[config.mk]
export PLATFORM = ihp-sg13g2
export DESIGN_NAME = cost
export DESIGN_NICKNAME = d
export VERILOG_FILES = /design/src/rtl/cost.sv
export SDC_FILE = /design/constraint.sdc
export NUM_CORES = 1
export LEC_CHECK = 0
export ABC_CLOCK_PERIOD_IN_PS = 1550
export BUFFER_PORTS_ARGS = -buffer_cell sg13g2_buf_2
export CAP_MARGIN = 30
export CORE_ASPECT_RATIO = 0.7
export CORE_MARGIN = 24
export CORE_UTILIZATION = 40
export CTS_CLUSTER_DIAMETER = 150
export DETAILED_ROUTE_END_ITERATION = 8
export HOLD_SLACK_MARGIN = 0.02
export PLACE_DENSITY = 0.69
export SLEW_MARGIN = 20
export SYNTH_ARGS = -nofsm -noshare
export SYNTH_HDL_FRONTEND = slang
export SYNTH_SLANG_ARGS = --single-unit
export TNS_END_PERCENT = 10
[constraint.sdc]
create_clock -name clk -period 1.55 [get_ports clk]
set_input_delay 0 -clock clk [delete_from_list [all_inputs] [get_ports clk]]
set_output_delay 0 -clock clk [all_outputs]
set_load 0.01 [all_outputs]
[src/rtl/cost.sv]
// Output-layer error generator: err = (target - activation) <<< SHIFT, signed Q8.8.
// Optional `LOSS_EN adds a sum-of-squared-differences report every COUNT samples.
module cost #(
    parameter int unsigned SHIFT = 0,
    parameter int unsigned COUNT = 16
) (
    input  logic        clk,
    input  logic        rst,
    input  logic        en,
    input  logic        act_stb,
    input  logic [7:0]  act_dat,
    output logic        act_rdy,
    input  logic        tgt_stb,
    input  logic [7:0]  tgt_dat,
    output logic        tgt_rdy,
    output logic        err_stb,
    output logic [15:0] err_dat,
    input  logic        err_rdy,
    output logic        loss_stb,
    output logic [31:0] loss_dat,
    input  logic        loss_rdy
);

    typedef enum logic [1:0] {RCV = 2'b01, ERR = 2'b10} state_t;

    state_t             state, state_n;
    logic               act_have, tgt_have;
    logic [7:0]         act_q, tgt_q;
    logic               act_fire, tgt_fire, err_fire;
    logic               loss_block;
    logic signed [8:0]  diff;
    logic [15:0]        diff_ext;
    logic [15:0]        shifted;

    assign diff     = $signed({1'b0, tgt_q}) - $signed({1'b0, act_q});
    assign diff_ext = {{7{diff[8]}}, diff};
    assign shifted  = diff_ext << SHIFT;

    assign act_fire = act_stb & act_rdy;
    assign tgt_fire = tgt_stb & tgt_rdy;
    assign err_fire = err_stb & err_rdy;

`ifdef LOSS_EN
    assign loss_block = loss_stb;
`else
    assign loss_block = 1'b0;
`endif

    always_comb begin
        state_n = state;
        act_rdy = 1'b0;
        tgt_rdy = 1'b0;
        case (state)
            RCV: begin
                act_rdy = !act_have && !loss_block;
                tgt_rdy = !tgt_have;
                if (act_have && tgt_have)
                    state_n = ERR;
            end
            ERR: begin
                if (err_fire)
                    state_n = RCV;
            end
            default: state_n = RCV;
        endcase
    end

    always_ff @(posedge clk) begin
        if (!rst) begin
            state    <= RCV;
            act_have <= 1'b0;
            tgt_have <= 1'b0;
            act_q    <= '0;
            tgt_q    <= '0;
            err_stb  <= 1'b0;
            err_dat  <= '0;
        end else begin
            state <= state_n;
            // en==0 discards the activation: data is latched but the flag stays low
            if (act_fire) begin
                act_q    <= act_dat;
                act_have <= en;
            end
            if (tgt_fire) begin
                tgt_q    <= tgt_dat;
                tgt_have <= 1'b1;
            end
            if (state == RCV && act_have && tgt_have) begin
                err_dat <= shifted;
                err_stb <= 1'b1;
            end
            if (err_fire) begin
                err_stb  <= 1'b0;
                act_have <= 1'b0;
                tgt_have <= 1'b0;
            end
        end
    end

`ifndef SYNTHESIS
    always_ff @(posedge clk) begin
        if (rst && state != RCV && state != ERR)
            $fatal(1, "cost: illegal state encoding %b", state);
    end
`endif

`ifdef LOSS_EN
    localparam logic [15:0] LAST = 16'(COUNT - 1);

    logic [31:0] acc;
    logic [15:0] cnt;
    logic [7:0]  mag;
    logic [15:0] sq;

    // act_q/tgt_q are still held on the ack edge, so the square needs no extra register
    assign mag = diff[8] ? 8'(-diff) : 8'(diff);
    assign sq  = 16'(mag) * 16'(mag);

    always_ff @(posedge clk) begin
        if (!rst) begin
            acc      <= '0;
            cnt      <= '0;
            loss_stb <= 1'b0;
            loss_dat <= '0;
        end else begin
            if (loss_stb && loss_rdy)
                loss_stb <= 1'b0;
            if (err_fire) begin
                if (cnt == LAST) begin
                    loss_dat <= acc + 32'(sq);
                    loss_stb <= 1'b1;
                    acc      <= '0;
                    cnt      <= '0;
                end else begin
                    acc <= acc + 32'(sq);
                    cnt <= cnt + 16'd1;
                end
            end
        end
    end
`else
    logic unused_loss_rdy;
    assign unused_loss_rdy = loss_rdy;
    assign loss_stb = 1'b0;
    assign loss_dat = '0;
`endif

endmodule
[ihp-sg13g2_excerpts/config.mk]
# From ihp-sg13g2/config.mk (excerpt)
# The design's config.mk overrides what is set with ?=.
export DONT_USE_CELLS += \
sg13g2_lgcp_1 \
sg13g2_sighold \
sg13g2_slgcp_1 \
sg13g2_dfrbp_2
export MIN_ROUTING_LAYER    ?= Metal2
export MAX_ROUTING_LAYER    ?= Metal5
[ihp-sg13g2_excerpts/tech.lef]
# From ihp-sg13g2/lef/sg13g2_tech.lef (excerpt)
LAYER Metal1
  TYPE ROUTING ;
  DIRECTION HORIZONTAL ;
  PITCH 0.42 ;
  WIDTH 0.16 ;
END Metal1
LAYER Metal2
  TYPE ROUTING ;
  DIRECTION VERTICAL ;
  PITCH 0.48 ;
  WIDTH 0.20 ;
END Metal2
LAYER Metal3
  TYPE ROUTING ;
  DIRECTION HORIZONTAL ;
  PITCH 0.42 ;
  WIDTH 0.20 ;
END Metal3
LAYER Metal4
  TYPE ROUTING ;
  DIRECTION VERTICAL ;
  PITCH 0.48 ;
  WIDTH 0.20 ;
END Metal4
LAYER Metal5
  TYPE ROUTING ;
  DIRECTION HORIZONTAL ;
  PITCH 0.42 ;
  WIDTH 0.20 ;
END Metal5
# From ihp-sg13g2/lef/sg13g2_stdcell.lef (excerpt)
SITE CoreSite
  CLASS CORE ;
  SIZE 0.48 BY 3.78 ;
END CoreSite
[ihp-sg13g2_excerpts/setRC.tcl]
# From ihp-sg13g2/setRC.tcl (excerpt)
# Resistance in kohm and capacitance in pF, per um of wire. Final timing uses extracted values instead.
set_layer_rc -layer Metal2 -resistance 2.53519E-03 -capacitance 1.69121E-04
set_layer_rc -layer Metal3 -resistance 1.54329E-03 -capacitance 1.82832E-04
set_layer_rc -layer Metal4 -resistance 6.31424E-04 -capacitance 1.66454E-04
set_layer_rc -layer Metal5 -resistance 6.84051E-04 -capacitance 8.57431E-05
set_wire_rc -signal -resistance 2.07259E-03 -capacitance 1.73072E-04
set_wire_rc -clock -resistance 2.48603E-03 -capacitance 1.44812E-04
[ihp-sg13g2_excerpts/cells.lib]
/* Parts of the Liberty data used for synthesis and timing (excerpt, values as in the source). It
   holds, for a selection of cell families, the type with the most total area after synthesis of run
   1. It also covers part of the worst setup path after layout of run 1. Some of that path's arcs
   have their delay table, with only the index points near the path's slews and loads. Further
   tables are examples, with their first few index points only. Everything else is left out. */
/* ihp-sg13g2/lib/sg13g2_stdcell_typ_1p20V_25C.lib */
library (sg13g2_stdcell_typ_1p20V_25C) {
  delay_model : table_lookup;
  capacitive_load_unit (1,pf);
  leakage_power_unit : "1pW";
  time_unit : "1ns";
  voltage_unit : "1V";
  nom_temperature : 25;
  nom_voltage : 1.2;
  operating_conditions (sg13g2_stdcell_typ_1p20V_25C) {
    process : 1;
    temperature : 25;
    voltage : 1.2;
  }
  lu_table_template (TIMING_DELAY_7x7ds1) {
    variable_1 : input_net_transition;
    variable_2 : total_output_net_capacitance;
  }
  power_lut_template (passive_POWER_7x1ds1) {
    variable_1 : input_transition_time;
  }
  cell (sg13g2_a21oi_1) {
    area : 9.072;
    cell_leakage_power : 114.477;
    pin (Y) {
      direction : "output";
      function : "!((A1*A2)+B1)";
    }
    pin (A1) {
      direction : "input";
      capacitance : 0.00301392;
    }
    pin (A2) {
      direction : "input";
      capacitance : 0.00304949;
    }
    pin (B1) {
      direction : "input";
      capacitance : 0.00287829;
    }
  }
  cell (sg13g2_buf_1) {
    area : 7.2576;
    cell_leakage_power : 110.317;
    pin (X) {
      direction : "output";
      function : "A";
      timing () {
        related_pin : "A";
        timing_sense : positive_unate;
        timing_type : combinational;
        cell_fall (TIMING_DELAY_7x7ds1) {
          index_1 ("0.0966, 0.174, 0.3294");
          index_2 ("0.0234, 0.039");
          values ( \
            "0.142136, 0.177085", \
            "0.163464, 0.198522", \
            "0.194589, 0.229552" \
          );
        }
      }
    }
    pin (A) {
      direction : "input";
      capacitance : 0.00226339;
    }
  }
  cell (sg13g2_dfrbpq_1) {
    area : 48.9888;
    cell_leakage_power : 510.516;
    pin (Q) {
      direction : "output";
      function : "IQ";
      timing () {
        related_pin : "CLK";
        timing_sense : non_unate;
        timing_type : rising_edge;
        cell_rise (TIMING_DELAY_7x7ds1) {
          index_1 ("0.0186, 0.0966");
          index_2 ("0.001, 0.0234");
          values ( \
            "0.156312, 0.221556", \
            "0.193883, 0.259702" \
          );
        }
      }
    }
    pin (CLK) {
      direction : "input";
      capacitance : 0.00276968;
      internal_power () {
        rise_power (passive_POWER_7x1ds1) {
          index_1 ("0.0186, 0.0966");
          values ( \
            "0.0110468, 0.0106605" \
          );
        }
      }
    }
    pin (D) {
      direction : "input";
      capacitance : 0.00141962;
    }
    pin (RESET_B) {
      direction : "input";
      capacitance : 0.00508666;
    }
    ff (IQ,IQN) {
      clear : "RESET_B'";
      clocked_on : "CLK";
      next_state : "D";
    }
  }
  cell (sg13g2_nand2b_1) {
    area : 9.072;
    cell_leakage_power : 128.618;
    pin (Y) {
      direction : "output";
      function : "!(!A_N*B)";
    }
    pin (A_N) {
      direction : "input";
      capacitance : 0.00224218;
    }
    pin (B) {
      direction : "input";
      capacitance : 0.00302537;
    }
  }
  cell (sg13g2_nand3_1) {
    area : 9.072;
    pin (Y) {
      direction : "output";
      function : "!(A*B*C)";
      timing () {
        related_pin : "B";
        timing_sense : negative_unate;
        timing_type : combinational;
        cell_rise (TIMING_DELAY_7x7ds1) {
          index_1 ("0.0186, 0.0966");
          index_2 ("0.001, 0.0234");
          values ( \
            "0.0295372, 0.0930953", \
            "0.057047, 0.136423" \
          );
        }
      }
      timing () {
        related_pin : "C";
        timing_sense : negative_unate;
        timing_type : combinational;
        cell_fall (TIMING_DELAY_7x7ds1) {
          index_1 ("0.0186, 0.0966");
          index_2 ("0.001, 0.0234, 0.039");
          values ( \
            "0.0571511, 0.192513, 0.285443", \
            "0.0828929, 0.223763, 0.317191" \
          );
        }
      }
    }
    pin (A) {
      direction : "input";
      capacitance : 0.00287977;
    }
    pin (B) {
      direction : "input";
      capacitance : 0.00300949;
    }
    pin (C) {
      direction : "input";
      capacitance : 0.00297917;
    }
  }
  cell (sg13g2_nor2_1) {
    area : 7.2576;
    pin (Y) {
      direction : "output";
      function : "!(A+B)";
      timing () {
        related_pin : "A";
        timing_sense : negative_unate;
        timing_type : combinational;
        cell_rise (TIMING_DELAY_7x7ds1) {
          index_1 ("0.0966, 0.174");
          index_2 ("0.001, 0.0234");
          values ( \
            "0.0656106, 0.20404", \
            "0.078468, 0.231196" \
          );
        }
      }
    }
    pin (A) {
      direction : "input";
      capacitance : 0.00304068;
    }
    pin (B) {
      direction : "input";
      capacitance : 0.00291906;
    }
  }
  cell (sg13g2_nor2b_1) {
    area : 9.072;
    pin (Y) {
      direction : "output";
      function : "!(A+!B_N)";
      timing () {
        related_pin : "B_N";
        timing_sense : positive_unate;
        timing_type : combinational;
        cell_rise (TIMING_DELAY_7x7ds1) {
          index_1 ("0.0186, 0.0966, 0.174");
          index_2 ("0.001, 0.0234");
          values ( \
            "0.0718906, 0.203199", \
            "0.105429, 0.236985", \
            "0.126989, 0.258726" \
          );
        }
      }
    }
    pin (A) {
      direction : "input";
      capacitance : 0.00292348;
    }
    pin (B_N) {
      direction : "input";
      capacitance : 0.00226593;
    }
  }
}
## Yosys cells after proc, flatten, opt, wreduce, memory -nomap -nowiden

Index checks and enable logic that the tools add are counted.

- Bitwise operators: 4
- $add $sub $neg: 1
- Reductions and logical operators: 7
- Multiplexer cells: 5
- Equal/unequal tests: 4

Operators with widths:

| cell | number |
|---|---|
| 8-bit by 8-bit subtractor with 9-bit output | 1 |
| 2-bit 2-to-1 mux | 2 |
| 2-bit inequality test (second input constant) | 2 |
| 2-bit case mux with 2 select lines | 1 |
| 1-bit AND | 3 |
| 1-bit logical AND | 3 |
| 2-bit by 1-bit == test with 1-bit output (second input constant) | 1 |
| 2-bit == test (second input constant) | 1 |
| 1-bit zero test | 2 |
| 1-bit 2-to-1 mux | 2 |
| 2-bit AND reduction | 1 |
| 2-bit OR reduction | 1 |
| 1-bit inverter | 1 |

- Register bits after elaboration: 30
- Logic and storage cells: 28
- Input bits: 23

## Depth between registers and ports, before layout

Gate-level depths: netlist of run 1.

- Depth in word-level cells: 3
- Depth in mapped cells: 7
- Depth with buffers taken out: 6

## Worst setup path before layout of run 1

OpenSTA, ideal clock, no wires.

- Path kind: reg-to-reg
- From: register act_q[0]
- To: register, netlist name err_dat[8]
- Data required time: 1.427 ns
- Setup time: 0.123 ns
- Cell stages (with the launch flop): 7
- Data arrival time: 0.852 ns
- Period minus slack after synthesis: 0.975 ns
- Path buffers: 0
- Path slack: 0.575 ns
- Path through: dfrbpq_1 nor2b_2 a21o_2 o21ai_1 o21ai_1 nand4_1 nand4_1

- Cells in the longest elaborated chain, start to end: 1

Ends and longest elaborated chain:

| element | line | RTL |
|---|---|---|
| start: declaration | 28 | `logic [7:0] act_q, tgt_q;` |
| start signal: assignment | 81 | `act_q <= act_dat;` |
| 8-bit by 8-bit subtractor with 9-bit output | 35 | `assign diff = $signed({1'b0, tgt_q}) - $signed({1'b0, act_q});` |

Every way passes these cells.
A chain may end at the register's enable or synchronous reset.

## Worst setup path in the final report of run 1

- From: register state[0]
- To: register err_dat[7]

- Cells in the longest elaborated chain, start to end: 3

Ends and longest elaborated chain:

| element | line | RTL |
|---|---|---|
| start: declaration | 26 | `state_t state, state_n;` |
| start signal: assignment | 78 | `state <= state_n;` |
| 2-bit by 1-bit == test with 1-bit output | 88 | `if (state == RCV && act_have && tgt_have) begin` |
| 1-bit logical AND (2 in a row) | 88 |  |
| end signal: assignment | 89 | `err_dat <= shifted;` |
| end: declaration | 17 | `output logic [15:0] err_dat,` |

Every way passes these cells.

## Use of the excerpt's cells after synthesis of run 1

Cells by type:

| library cell | number | total area (um^2) |
|---|---|---|
| dfrbpq_1 | 30 | 1469.7 |
| buf_1 | 42 | 304.8 |
| a21oi_1 | 24 | 217.7 |
| nand2b_1 | 24 | 217.7 |
| nand3_1 | 13 | 117.9 |
| nor2_1 | 11 | 79.8 |
| nor2b_1 | 8 | 72.6 |
| types not in the excerpt (22) | 80 | 753.0 |
| all cells | 232 | 3233.3 |

## Slew, load and delay along the final worst setup path of run 1

Extracted parasitics: loads include the wires, and delays are computed at the effective capacitance, not at the whole load.

- Path kind: reg-to-reg
- Clock arrival at the launching flip-flop: 0.2253 ns

Arcs:

| library cell | pins | transitions | input wire delay (ns) | input slew (ns) | fanout | output load (pF) | arc delay (ns) |
|---|---|---|---|---|---|---|---|
| dfrbpq_1 | CLK->Q | rise->rise | 0.0000 | 0.0393 | 3 | 0.0096 | 0.1912 |
| nor2b_1 | B_N->Y | rise->rise | 0.0000 | 0.0484 | 2 | 0.0077 | 0.1241 |
| nand3_1 | C->Y | rise->fall | 0.0000 | 0.0821 | 6 | 0.0287 | 0.2496 |
| buf_1 | A->X | fall->fall | 0.0004 | 0.2524 | 8 | 0.0389 | 0.2136 |
| nor2_1 | A->Y | fall->rise | 0.0003 | 0.1269 | 1 | 0.0035 | 0.0865 |
| nand3_1 | C->Y | rise->fall | 0.0000 | 0.0578 | 1 | 0.0034 | 0.0852 |
| nand3_1 | B->Y | fall->rise | 0.0000 | 0.0743 | 1 | 0.0021 | 0.0530 |

- Data arrival time: 1.2294 ns
- Data required time: 1.6526 ns
- Path slack: 0.4233 ns

==> key figures, run 1 <==
Outcome
  – Status: complete, no violations

Layout
  – FF/Latch Area: 1470 sq um
  – Ant. Diodes: 0
  – Final net count: 348
  – Share of layout cells above drive strength 1: 0.160
  – Area Growth Syn to Fin: 30.0%
  – Final Non-Filler Cells: 325
  – Multi-input gate area: 1350 sq um
  – Fillcell total: 451
  – Final Util: 0.547

Global route
  – GR Overflow Total: 0
  – Vias in the first global route: 1,639
  – Initial antenna violation count: 0
  – Pin count of the biggest net entering global routing: 9
  – GRT Util Overall: 0.0511
  – First-pass GRT wire length: 10,600 um

Power and ir drop
  – P_int: 1430 uW
  – Peak supply drop: 3300 uV
  – PD cells: 424 nW/um^2
  – Switching part of the total: 0.197
  – P_sw: 351 uW
  – Gate power share: 0.143
  – Static leakage: 0.235 uW
  – Clock Power Share: 0.231
  – Sequential share of power: 0.626
  – Power Total: 1780 uW

Worst setup path
  – WP data required: 1650 ps
  – R2r setup slk: 420 ps
  – Worst path most repeated cell: nand3_1
  – Crit-path cells: nor2b_1 > nand3_1 > buf_1 > nor2_1 > nand3_1 > nand3_1
  – Critical path peak fanout: 8
  – Worst R2R Path Depth: 6
  – CP delay by family, top: simple AND/OR/NAND/NOR gates
  – CP peak stage delay: 250 ps
  – CP Buf/Inv Count: 1
  – CP endpoint kind: flip-flop
  – Crit path DAT: 1230 ps
  – Worst r2r src: state[0]
  – Critical R2R Capture: err_dat[7]
  – Worst setup path class: reg -> reg
  – CP Launch Type: flip-flop
  – Crit-path slowest cell: nand3_1

Route
  – DR DRC count: 0
  – WL final: 7010 um
  – Via density: 4.74
  – Antenna-violating nets left: 0
  – Starting DRC count in detailed routing: 61
  – Pre-antenna DRT Iters: 4
  – DR vias: 1,541
  – DR WL/cell: 21.6 um

Die
  – Core footprint: 7690 sq um
  – Boundary pin count: 75
  – # Taps: 0
  – Full die area: 19,200 sq um
  – Die X: 155 um
  – DIE HEIGHT: 123 um
  – Rows: 19
  – Initial Util: 0.421

STA
  – Max Transition Viols Final: 0
  – F_max: 0.888 GHz
  – Hold Fails Final Rpt: 0
  – Slew @ Worst Pin: 252 ps
  – Fin crit share: 0.727
  – Final setup skew: 8.18 ps
  – Sum Neg Setup Slack: 0 ps
  – Worst hold slack: 97.5 ps
  – Max-fanout violation count: 0
  – Unrepaired setup endpoints after global routing: no
  – Relative slew slack: 0.899
  – Final min period: 1130 ps
  – Final setup viols: 0

Worst hold path
  – Hold path cells: 4
  – Worst Hold Launch: tgt_stb
  – Hold WC Path Type: in -> reg
  – Hold worst-path end: tgt_q[7]

Synthesis
  – Area leader, netlist: dfrbpq_1
  – Top-area cell type share of the netlist area: 0.455
  – Library cells used by synthesis: 29
  – Synth top cells by count: 42 x buf_1, 30 x dfrbpq_1, 26 x nand2_1, 24 x a21oi_1, 24 x nand2b_1
  – FF+latch count, synth: 30
  – Top cells by area, synth: dfrbpq_1 45%, buf_1 9.4%, a21oi_1 6.7%, nand2b_1 6.7%, nand2_1 5.8%
  – Most numerous cell in the Yosys netlist: buf_1
  – YS warnings: 1
  – Sequential area share after synthesis: 0.455
  – Post-synthesis cell count: 232
  – Syn Area/Cell: 13.9 sq um
  – Ys flop type: dfrbpq_1
  – Synthesized area: 3230 sq um

Clock tree
  – Worst skew pair latency: 230 ps
  – CTS sink count: 30
  – # Post-CTS Setup Buffers: 0
  – Cts bufs inserted: 9
  – Htree depth: 3
  – Clock transition at path regs: 40 ps
  – Root buffer cell: buf_4
  – Max Root-Sink Buffers: 2
  – CTS tree: built

Placed design
  – HPWL reported at the end of detailed placement: 5590 um
  – Placer Congestion: 0.552
  – Cell Count Post-Placement: 295
  – Port bufs: 40

Run
  – Max-cap violations: 0
-- worst reg2reg max path, delay by kind of cell, from the launching register on --
family                 cells  stage delay (ps)
buffers and inverters      1              210
flip-flops                 1              190
AND/OR/NAND/NOR            5              600
-- worst max-delay path by stage --
stage             start    endpoint  slack (ps)  cells past startpoint
3_3_place_gp   state[0]  err_dat[7]         470                      6
2_1_floorplan  act_q[0]  err_dat[8]         580                      6
4_1_cts        state[0]  err_dat[7]         420                      6
5_1_grt        state[0]  err_dat[7]         290                      6
6_report       state[0]  err_dat[7]         420                      6
3_5_place_dp   state[0]  err_dat[7]         450                      6
-- cells by family after synthesis --
group | count (synthesis) | share of synthesized area
AND/OR/NAND/NOR | 104 | 0.281
buffers and inverters | 54 | 0.122
AO/OA/AOI/OAI | 36 | 0.110
flip-flops | 30 | 0.455
XOR/XNOR | 5 | 0.0224
other | 2 | 0.00449
multiplexers | 1 | 0.00561
-- what timing repair did --
item,4_1_cts,5_1_grt
hold endpoints to repair,20,0
hold buffers,19,0
setup endpoints to repair,0,0
gates resized for setup,0,0
-- power by group through the flow --
| stage | Clock, uW | Combinational (uW) | Sequential [uW] |
|---|---|---|---|
| global placement | 0 | 214 | 1130 |
| CTS | 422 | 249 | 1120 |
| global route | 458 | 286 | 1120 |
| finish | 411 | 254 | 1110 |
| detailed placement | 0 | 218 | 1130 |
| floorplan | 0 | 177 | 1120 |
-- registers in the layout (all words and copies together), names as in the netlist --
register	cells
act_have	1
act_q	8
err_dat	9
err_stb	1
state	2
tgt_have	1
tgt_q	8
-- placed cells by master (no fill, tap or decap), types with 2 or more instances in the layout --
cell type,n
a21o_1,2
a21oi_1,24
a221oi_1,2
and2_1,4
buf_1,11
buf_2,40
buf_4,9
dfrbpq_1,30
dlygate4sd3_1,19
inv_1,7
nand2_1,26
nand2b_1,24
nand3_1,13
nand4_1,4
nor2_1,11
nor2b_1,8
nor3_1,5
o21ai_1,6
or2_1,3
or3_1,2
tiehi,30
tielo,33
xnor2_1,4
-- per-stage QoR --
stage	worst slack, ps	instance area, sq um
floorplan	575	3680
global placement	471	3750
detailed placement	454	3750
CTS	415	4200
global route	287	4200
finish	423	4200
-- final cells by class --
cell class                      instances  area share
Tie cell                               63       0.109
Sequential cell                        30       0.350
Clock buffer                            9      0.0311
Multi-Input combinational cell        146       0.322
Clock inverter                          2     0.00259
Inverter                                5     0.00648
Timing Repair Buffer                   70       0.179
-- routing by layer --
layer	global-route usage	up-vias	wire, um
Metal1	-	867	-
Metal2	0.114	667	3550
Metal3	0.0923	7	3420
Metal4	0	0	42
Metal5	0	-	0
(Power assumes the default switching activity.)
==> inputs of run 2 (changes only) <==
--- a/config.mk
+++ b/config.mk
@@ -5,7 +5,8 @@
 export SDC_FILE = /design/constraint.sdc
 export NUM_CORES = 1
 export LEC_CHECK = 0
-export ABC_CLOCK_PERIOD_IN_PS = 1550
+export ABC_AREA = 1
+export ABC_CLOCK_PERIOD_IN_PS = 1000
 export BUFFER_PORTS_ARGS = -buffer_cell sg13g2_buf_2
 export CAP_MARGIN = 30
 export CORE_ASPECT_RATIO = 0.7
@@ -14,7 +15,7 @@
 export CTS_CLUSTER_DIAMETER = 150
 export DETAILED_ROUTE_END_ITERATION = 8
 export HOLD_SLACK_MARGIN = 0.02
-export PLACE_DENSITY = 0.69
+export PLACE_DENSITY = 0.72
 export SLEW_MARGIN = 20
 export SYNTH_ARGS = -nofsm -noshare
 export SYNTH_HDL_FRONTEND = slang
==> constraint.sdc (replaced) <==
create_clock -name clk -period 1 [get_ports clk]
set_input_delay 0 -clock clk [delete_from_list [all_inputs] [get_ports clk]]
set_output_delay 0 -clock clk [all_outputs]
set_load 0.01 [all_outputs]
==> run 2 against run 1 <==
Effect of this change:
- the flow now finishes with violations (negative setup slack)
- clock power is 66% higher
- critical path depth is 10 higher
- combinational power increased by 110%
- final area increased by 0.69%
- largest power group unchanged
- sequential power grew 58%
- maximum frequency up 0.82%
- setup slack worse by 540 ps
- routed wire length shrank 7.2%
- count of clock-buffer cells in the layout is 5 higher
- non-clock buffer count up 25
- critical endpoint unchanged
- clock skew down 3.9 ps
- critical path type unchanged
==> key figures, run 2 <==
Layout
  – Largest registers: err_dat (9), act_q (8), tgt_q (8)
  – Commonest cells after routing, fill and taps aside: 42 x buf_2, 36 x buf_1, 33 x tielo
  – Final Non-Filler Cells: 332
  – Ant. Diodes: 0
  – Number of flip-flops in the largest register: 9
  – Commonest non-fill, non-tap cell in the layout: buf_2
  – Share of layout cells above drive strength 1: 0.229
  – Area Growth Syn to Fin: 42.0%
  – Final net count: 350
  – Final Util: 0.605
  – Largest Register: err_dat

Worst hold path
  – Hold WC Path Type: in -> reg

Power and ir drop
  – Static leakage: 0.192 uW
  – Peak supply drop: 6130 uV
  – PD cells: 702 nW/um^2

Route
  – Pre-antenna DRT Iters: 4
  – Starting DRC count in detailed routing: 57
  – Via density: 4.17
  – DR vias: 1,383
  – DR WL/cell: 19.6 um
  – Antenna-violating nets left: 0
  – DR DRC count: 0
  – WL final: 6510 um

Global route
  – Busiest grt layer: Metal2
  – Initial antenna violation count: 0
  – Metal3 usage: 0.0735
  – GR Metal4 Demand/Resource: 0
  – GRT Util Overall: 0.0493
  – Vias in the first global route: 1,468
  – Grt Metal2 use: 0.130
  – Pin count of the biggest net entering global routing: 9
  – GR Overflow Total: 0
  – First-pass GRT wire length: 9580 um

STA
  – Hold Fails Final Rpt: 0
  – Final setup skew: 4.33 ps
  – Max Transition Viols Final: 0
  – Unrepaired setup endpoints after global routing: yes
  – F_max: 0.895 GHz
  – Relative slew slack: 0.934
  – Final setup margin: -118 ps
  – Max-fanout violation count: 0
  – Fin crit share: 1.12
  – Final setup viols: 6
  – Final min period: 1120 ps
  – Slew @ Worst Pin: 165 ps

Placed design
  – Post-place setup slack: -124 ps
  – Port bufs: 40
  – Cell Count Post-Placement: 290
  – Placer Congestion: 0.521
  – HPWL reported at the end of detailed placement: 5230 um

Worst setup path
  – CP Launch Type: flip-flop
  – Worst path most repeated cell: nand2_2
  – Crit-path cells: inv_2 > nor2_2 > o21ai_1 > nand2_1 > nand2_2 > nand2_2 > nand2_2 > nand2_2 > nand2_2 > nand2_2 > nand2_2 > nand2_2 > nand2_2 > nand2_2 > nand2_2 > a21oi_2
  – Critical path peak fanout: 3
  – Worst setup path class: reg -> reg
  – Crit path DAT: 1220 ps
  – CP peak stage delay: 180 ps
  – CP endpoint kind: flip-flop
  – Crit-path slowest cell: dfrbpq_1
  – WP data required: 1100 ps

Synthesis
  – Top cells by area, synth: dfrbpq_1 49%, buf_1 11%, a21oi_1 7.9%, o21ai_1 7.6%, xnor2_1 5.4%
  – Library cells used by synthesis: 21
  – Synth top cells by count: 44 x buf_1, 30 x dfrbpq_1, 26 x a21oi_1, 25 x o21ai_1, 23 x inv_1
  – Ys flop type: dfrbpq_1
  – Synthesized area: 2980 sq um
  – FF+latch count, synth: 30
  – YS warnings: 1
  – Most numerous cell in the Yosys netlist: buf_1
  – Top-area cell type share of the netlist area: 0.493
  – Sequential area share after synthesis: 0.493
  – Post-synthesis cell count: 206
  – Area leader, netlist: dfrbpq_1
  – Syn Area/Cell: 14.5 sq um

Die
  – Core footprint: 6990 sq um
  – Boundary pin count: 75
  – Die X: 151 um
  – DIE HEIGHT: 120 um
  – Full die area: 18,200 sq um
  – # Taps: 0
  – Initial Util: 0.426
  – Rows: 18

Clock tree
  – Clock transition at path regs: 40 ps
  – Max Root-Sink Buffers: 2
  – Htree depth: 3
  – Cts bufs inserted: 9
  – CTS tree: built
  – Root buffer cell: buf_4
  – CTS sink count: 30
  – Worst skew pair latency: 220 ps

Outcome
  – Status: complete, but fails checks
  – Failing checks: negative setup slack

Run
  – Max-cap violations: 0
[run 2: cell count changes in the layout (fill, tap and decap cells not counted), sizes merged, moves of 4 or more]
cell | before | now
buf | 60 | 90
nand2b | 24 | 0
inv | 7 | 27
o21ai | 6 | 25
nand3 | 13 | 3
nor2b | 9 | 1
xnor2 | 4 | 11
a21oi | 25 | 29
and2 | 4 | 0
nand4 | 4 | 0
nor2 | 11 | 7
[run 2: final cells by class]
| type | instances | area (sq um) |
|---|---|---|
| fillers | 409 | 2760 |
| flip-flops and latches | 30 | 1470 |
| multi-input cells | 103 | 1020 |
| repair buffers | 95 | 960 |
| tie cells | 63 | 457 |
| clock buffers | 14 | 167 |
| inverters | 25 | 143 |
| clock inverters | 2 | 10.9 |
[run 2: worst paths after layout]
check / startpoint / end / slack, ps / depth (start not counted)
min reg2reg: err_stb / err_stb / 310 / 2
max reg2reg: act_q[1] / err_dat[7] / -120 / 16
max: act_q[1] / err_dat[7] / -120 / 16
min: err_rdy / tgt_have / 70 / 4
[run 2: where the power goes]
group          total [uW]  switching [uW]  internal [uW]
Clock                 683             292            390
Sequential           1750            32.0           1720
Combinational         538             286            252
[run 2: logic make-up (layout without fill, tap and decap cells)]
group                  count (synthesis)  in the layout  share of synthesized area
AND/OR/NAND/NOR                       37             37                      0.112
XOR/XNOR                              12             12                     0.0585
buffers and inverters                 71            136                      0.161
other                                  2             63                    0.00487
AO/OA/AOI/OAI                         54             54                      0.170
flip-flops                            30             30                      0.493
[run 2: timing repair]
item | in CTS | in global routing
gates resized for setup | 1 | 3
cloned | 0 | 0
setup buffers | 7 | 0
setup endpoints to repair | 4 | 19
hold buffers | 19 | 0
pin swaps | 2 | 0
endpoints found under the hold margin | 19 | 0
[run 2: stage by stage]
stage                     hold slack, ps  cell area [sq um]  power, uW  TNS, ps
after floorplan                      110               3420       2090     -209
after global placement               179               3680       2200     -199
after detailed placement             204               3680       2220     -401
after CTS                           59.4               4220       2980     -447
after global routing                89.0               4230       3110    -1180
final                               67.9               4230       2970     -502
[run 2: worst max-delay path, delay by kind of cell, from the launching register on]
| kind | cells | cell delay [ps] |
|---|---|---|
| and+or+nand+nor | 13 | 620 |
| DFF | 1 | 180 |
| AOI/OAI and AO/OA | 2 | 150 |
| buffers and inverters | 1 | 40 |
[run 2: metal layers]
metal	part of all wire	up-vias	wire length, um
Metal5	0.00046	-	3
Metal4	0.011	2	74
Metal3	0.39	13	2560
Metal2	0.59	542	3860
Metal1	-	826	-
==> inputs of run 3 (changes only) <==
--- a/config.mk
+++ b/config.mk
@@ -5,17 +5,16 @@
 export SDC_FILE = /design/constraint.sdc
 export NUM_CORES = 1
 export LEC_CHECK = 0
-export ABC_AREA = 1
 export ABC_CLOCK_PERIOD_IN_PS = 1000
 export BUFFER_PORTS_ARGS = -buffer_cell sg13g2_buf_2
 export CAP_MARGIN = 30
 export CORE_ASPECT_RATIO = 0.7
-export CORE_MARGIN = 24
+export CORE_MARGIN = 20
 export CORE_UTILIZATION = 40
 export CTS_CLUSTER_DIAMETER = 150
 export DETAILED_ROUTE_END_ITERATION = 8
 export HOLD_SLACK_MARGIN = 0.02
-export PLACE_DENSITY = 0.72
+export PLACE_DENSITY = 0.71
 export SLEW_MARGIN = 20
 export SYNTH_ARGS = -nofsm -noshare
 export SYNTH_HDL_FRONTEND = slang
==> constraint.sdc (replaced) <==
create_clock -name clk -period 1 [get_ports clk]
set_input_delay 0.05 -clock clk [delete_from_list [all_inputs] [get_ports clk]]
set_output_delay 0.05 -clock clk [all_outputs]
set_load 0.01 [all_outputs]
==> run 3 against run 2 <==
Effect of this change:
- the run still ends with negative setup slack unresolved
- power is 6.6% lower
- global-route usage increased by 0.60 points
- largest power group unchanged
- first-iteration DRC count is 11% lower
- setup slack improved by 100 ps
- sequential cell count stayed put
- clock power fell by 10%
- cell count rose by 2.7%
- critical endpoint is now err_dat[8]
- maximum frequency grew 10%
- sequential share of layout area shrank 1.0 points
- hold slack better by 17 ps
==> key figures, run 3 (same netlist as run 1, synthesis figures left out) <==
Layout
  – Final Util: 0.570
  – Largest registers: err_dat (9), act_q (8), tgt_q (8)
  – Fillcell total: 452
  – Largest Register: err_dat
  – Number of flip-flops in the largest register: 9
  – Commonest non-fill, non-tap cell in the layout: buf_2
  – Commonest cells after routing, fill and taps aside: 46 x buf_2, 33 x tielo, 30 x tiehi
  – Share of layout cells above drive strength 1: 0.220
  – Area Growth Syn to Fin: 35.5%
  – Ant. Diodes: 0
  – Final net count: 364
  – Final Cell Area: 4380 sq um

Worst setup path
  – CP endpoint kind: flip-flop
  – Crit path DAT: 1100 ps
  – WP data required: 1090 ps
  – CP Launch Type: flip-flop
  – Critical path peak fanout: 4
  – Worst setup path class: reg -> reg

STA
  – Unrepaired setup endpoints after global routing: yes
  – Max Transition Viols Final: 0
  – F_max: 0.988 GHz
  – Sum Neg Setup Slack: -21.5 ps
  – Final min period: 1010 ps
  – Max-fanout violation count: 0
  – Final setup margin: -12.6 ps
  – Final setup viols: 2
  – Final setup skew: 2.67 ps
  – Hold Fails Final Rpt: 0
  – Relative slew slack: 0.924
  – Fin crit share: 1.01
  – Slew @ Worst Pin: 190 ps

Global route
  – GRT Util Overall: 0.0552
  – First-pass GRT wire length: 10,400 um
  – GR Overflow Total: 0
  – Pin count of the biggest net entering global routing: 9
  – Vias in the first global route: 1,667
  – Initial antenna violation count: 0

Route
  – Starting DRC count in detailed routing: 51
  – DR WL/cell: 19.5 um
  – Antenna-violating nets left: 0
  – Metal4 WL: 38 um
  – Pre-antenna DRT Iters: 4
  – Wire length on Metal2: 3550 um
  – Metal3 WL: 3080 um
  – Via density: 4.51
  – DR DRC count: 0
  – DR vias: 1,539
  – WL final: 6660 um

Outcome
  – Failing checks: negative setup slack
  – Status: complete, but fails checks

Die
  – # Taps: 0
  – Boundary pin count: 75
  – Rows: 19
  – Full die area: 17,000 sq um
  – Die X: 147 um
  – Core footprint: 7690 sq um
  – DIE HEIGHT: 115 um
  – Initial Util: 0.421

Placed design
  – Post-place setup slack: -55.2 ps
  – HPWL reported at the end of detailed placement: 5360 um
  – Placer Congestion: 0.522
  – Placed Area: 3890 sq um
  – Port bufs: 40

Clock tree
  – Root buffer cell: buf_4
  – CTS sink count: 30
  – Worst skew pair latency: 220 ps
  – Clock transition at path regs: 40 ps
  – Cts bufs inserted: 9
  – Htree depth: 3
  – CTS tree: built
  – Max Root-Sink Buffers: 2

Power and ir drop
  – Power Total: 2770 uW
  – Peak supply drop: 8070 uV
  – PD cells: 633 nW/um^2
  – Static leakage: 0.227 uW

Worst hold path
  – Hold WC Path Type: in -> reg

Run
  – Max-cap violations: 0
[run 3: changes by cell type in the layout (fill, tap and decap cells not counted), sizes merged, moves of 7 or more]
| cell | change |
|---|---|
| buf | -13 |
| inv | -20 |
| nand2b | +24 |
| nand3 | +10 |
| nor2b | +8 |
| o21ai | -19 |
| xnor2 | -7 |
[run 3: metrics by stage]
step,cells,hold WS (ps)
after global routing,341,76.2
after floorplan,293,156
after CTS,341,65.7
after global placement,311,223
after detailed placement,311,221
final,341,84.7
[run 3: critical path, cell delays in order, from the launching register on]
cell      delay [ps]
dfrbpq_1         190
nand2b_1         110
a21o_2           170
o21ai_1          110
o21ai_1          140
nand4_1           70
nand4_1          100
[run 3: area by class of cell]
type / instances / area (sq um) / share of cell area
sequential: 30 / 1480 / 0.337
multi-input combinational: 146 / 1390 / 0.317
timing repair buffer: 86 / 887 / 0.202
tie: 63 / 457 / 0.104
clock buffer: 9 / 131 / 0.0298
inverter: 5 / 27.2 / 0.00621
clock inverter: 2 / 10.9 / 0.00248
[run 3: path summary, 6_finish.rpt]
kind / start / end / slack (ps) / cells after the start
worst max-delay path: act_q[1] / err_dat[8] / -10 / 6
worst min-delay path: rst / tgt_have / 80 / 3
worst max register to register: act_q[1] / err_dat[8] / -10 / 6
worst min register to register: err_dat[2] / err_dat[2] / 290 / 2
[run 3: metal layers]
metal / share of wire / GRT usage / vias to the layer above
Metal4: 0.0057 / 0 / 0
Metal3: 0.46 / 0.0931 / 8
Metal2: 0.53 / 0.132 / 628
Metal5: 0 / 0 / -
Metal1: - / - / 903
[run 3: where the power goes]
part / switching [uW] / total [uW] / internal [uW]
Sequential: 32.5 / 1730 / 1700
Clock: 279 / 613 / 334
Combinational: 215 / 430 / 214
Total: 527 / 2770 / 2250
[run 3: what timing repair did]
action	4_1_cts	5_1_grt
setup buffers	1	0
endpoints found under the hold margin	18	0
gates resized for setup	3	14
pin swaps	9	12
endpoints found under the setup margin	8	23
hold buffers	18	0
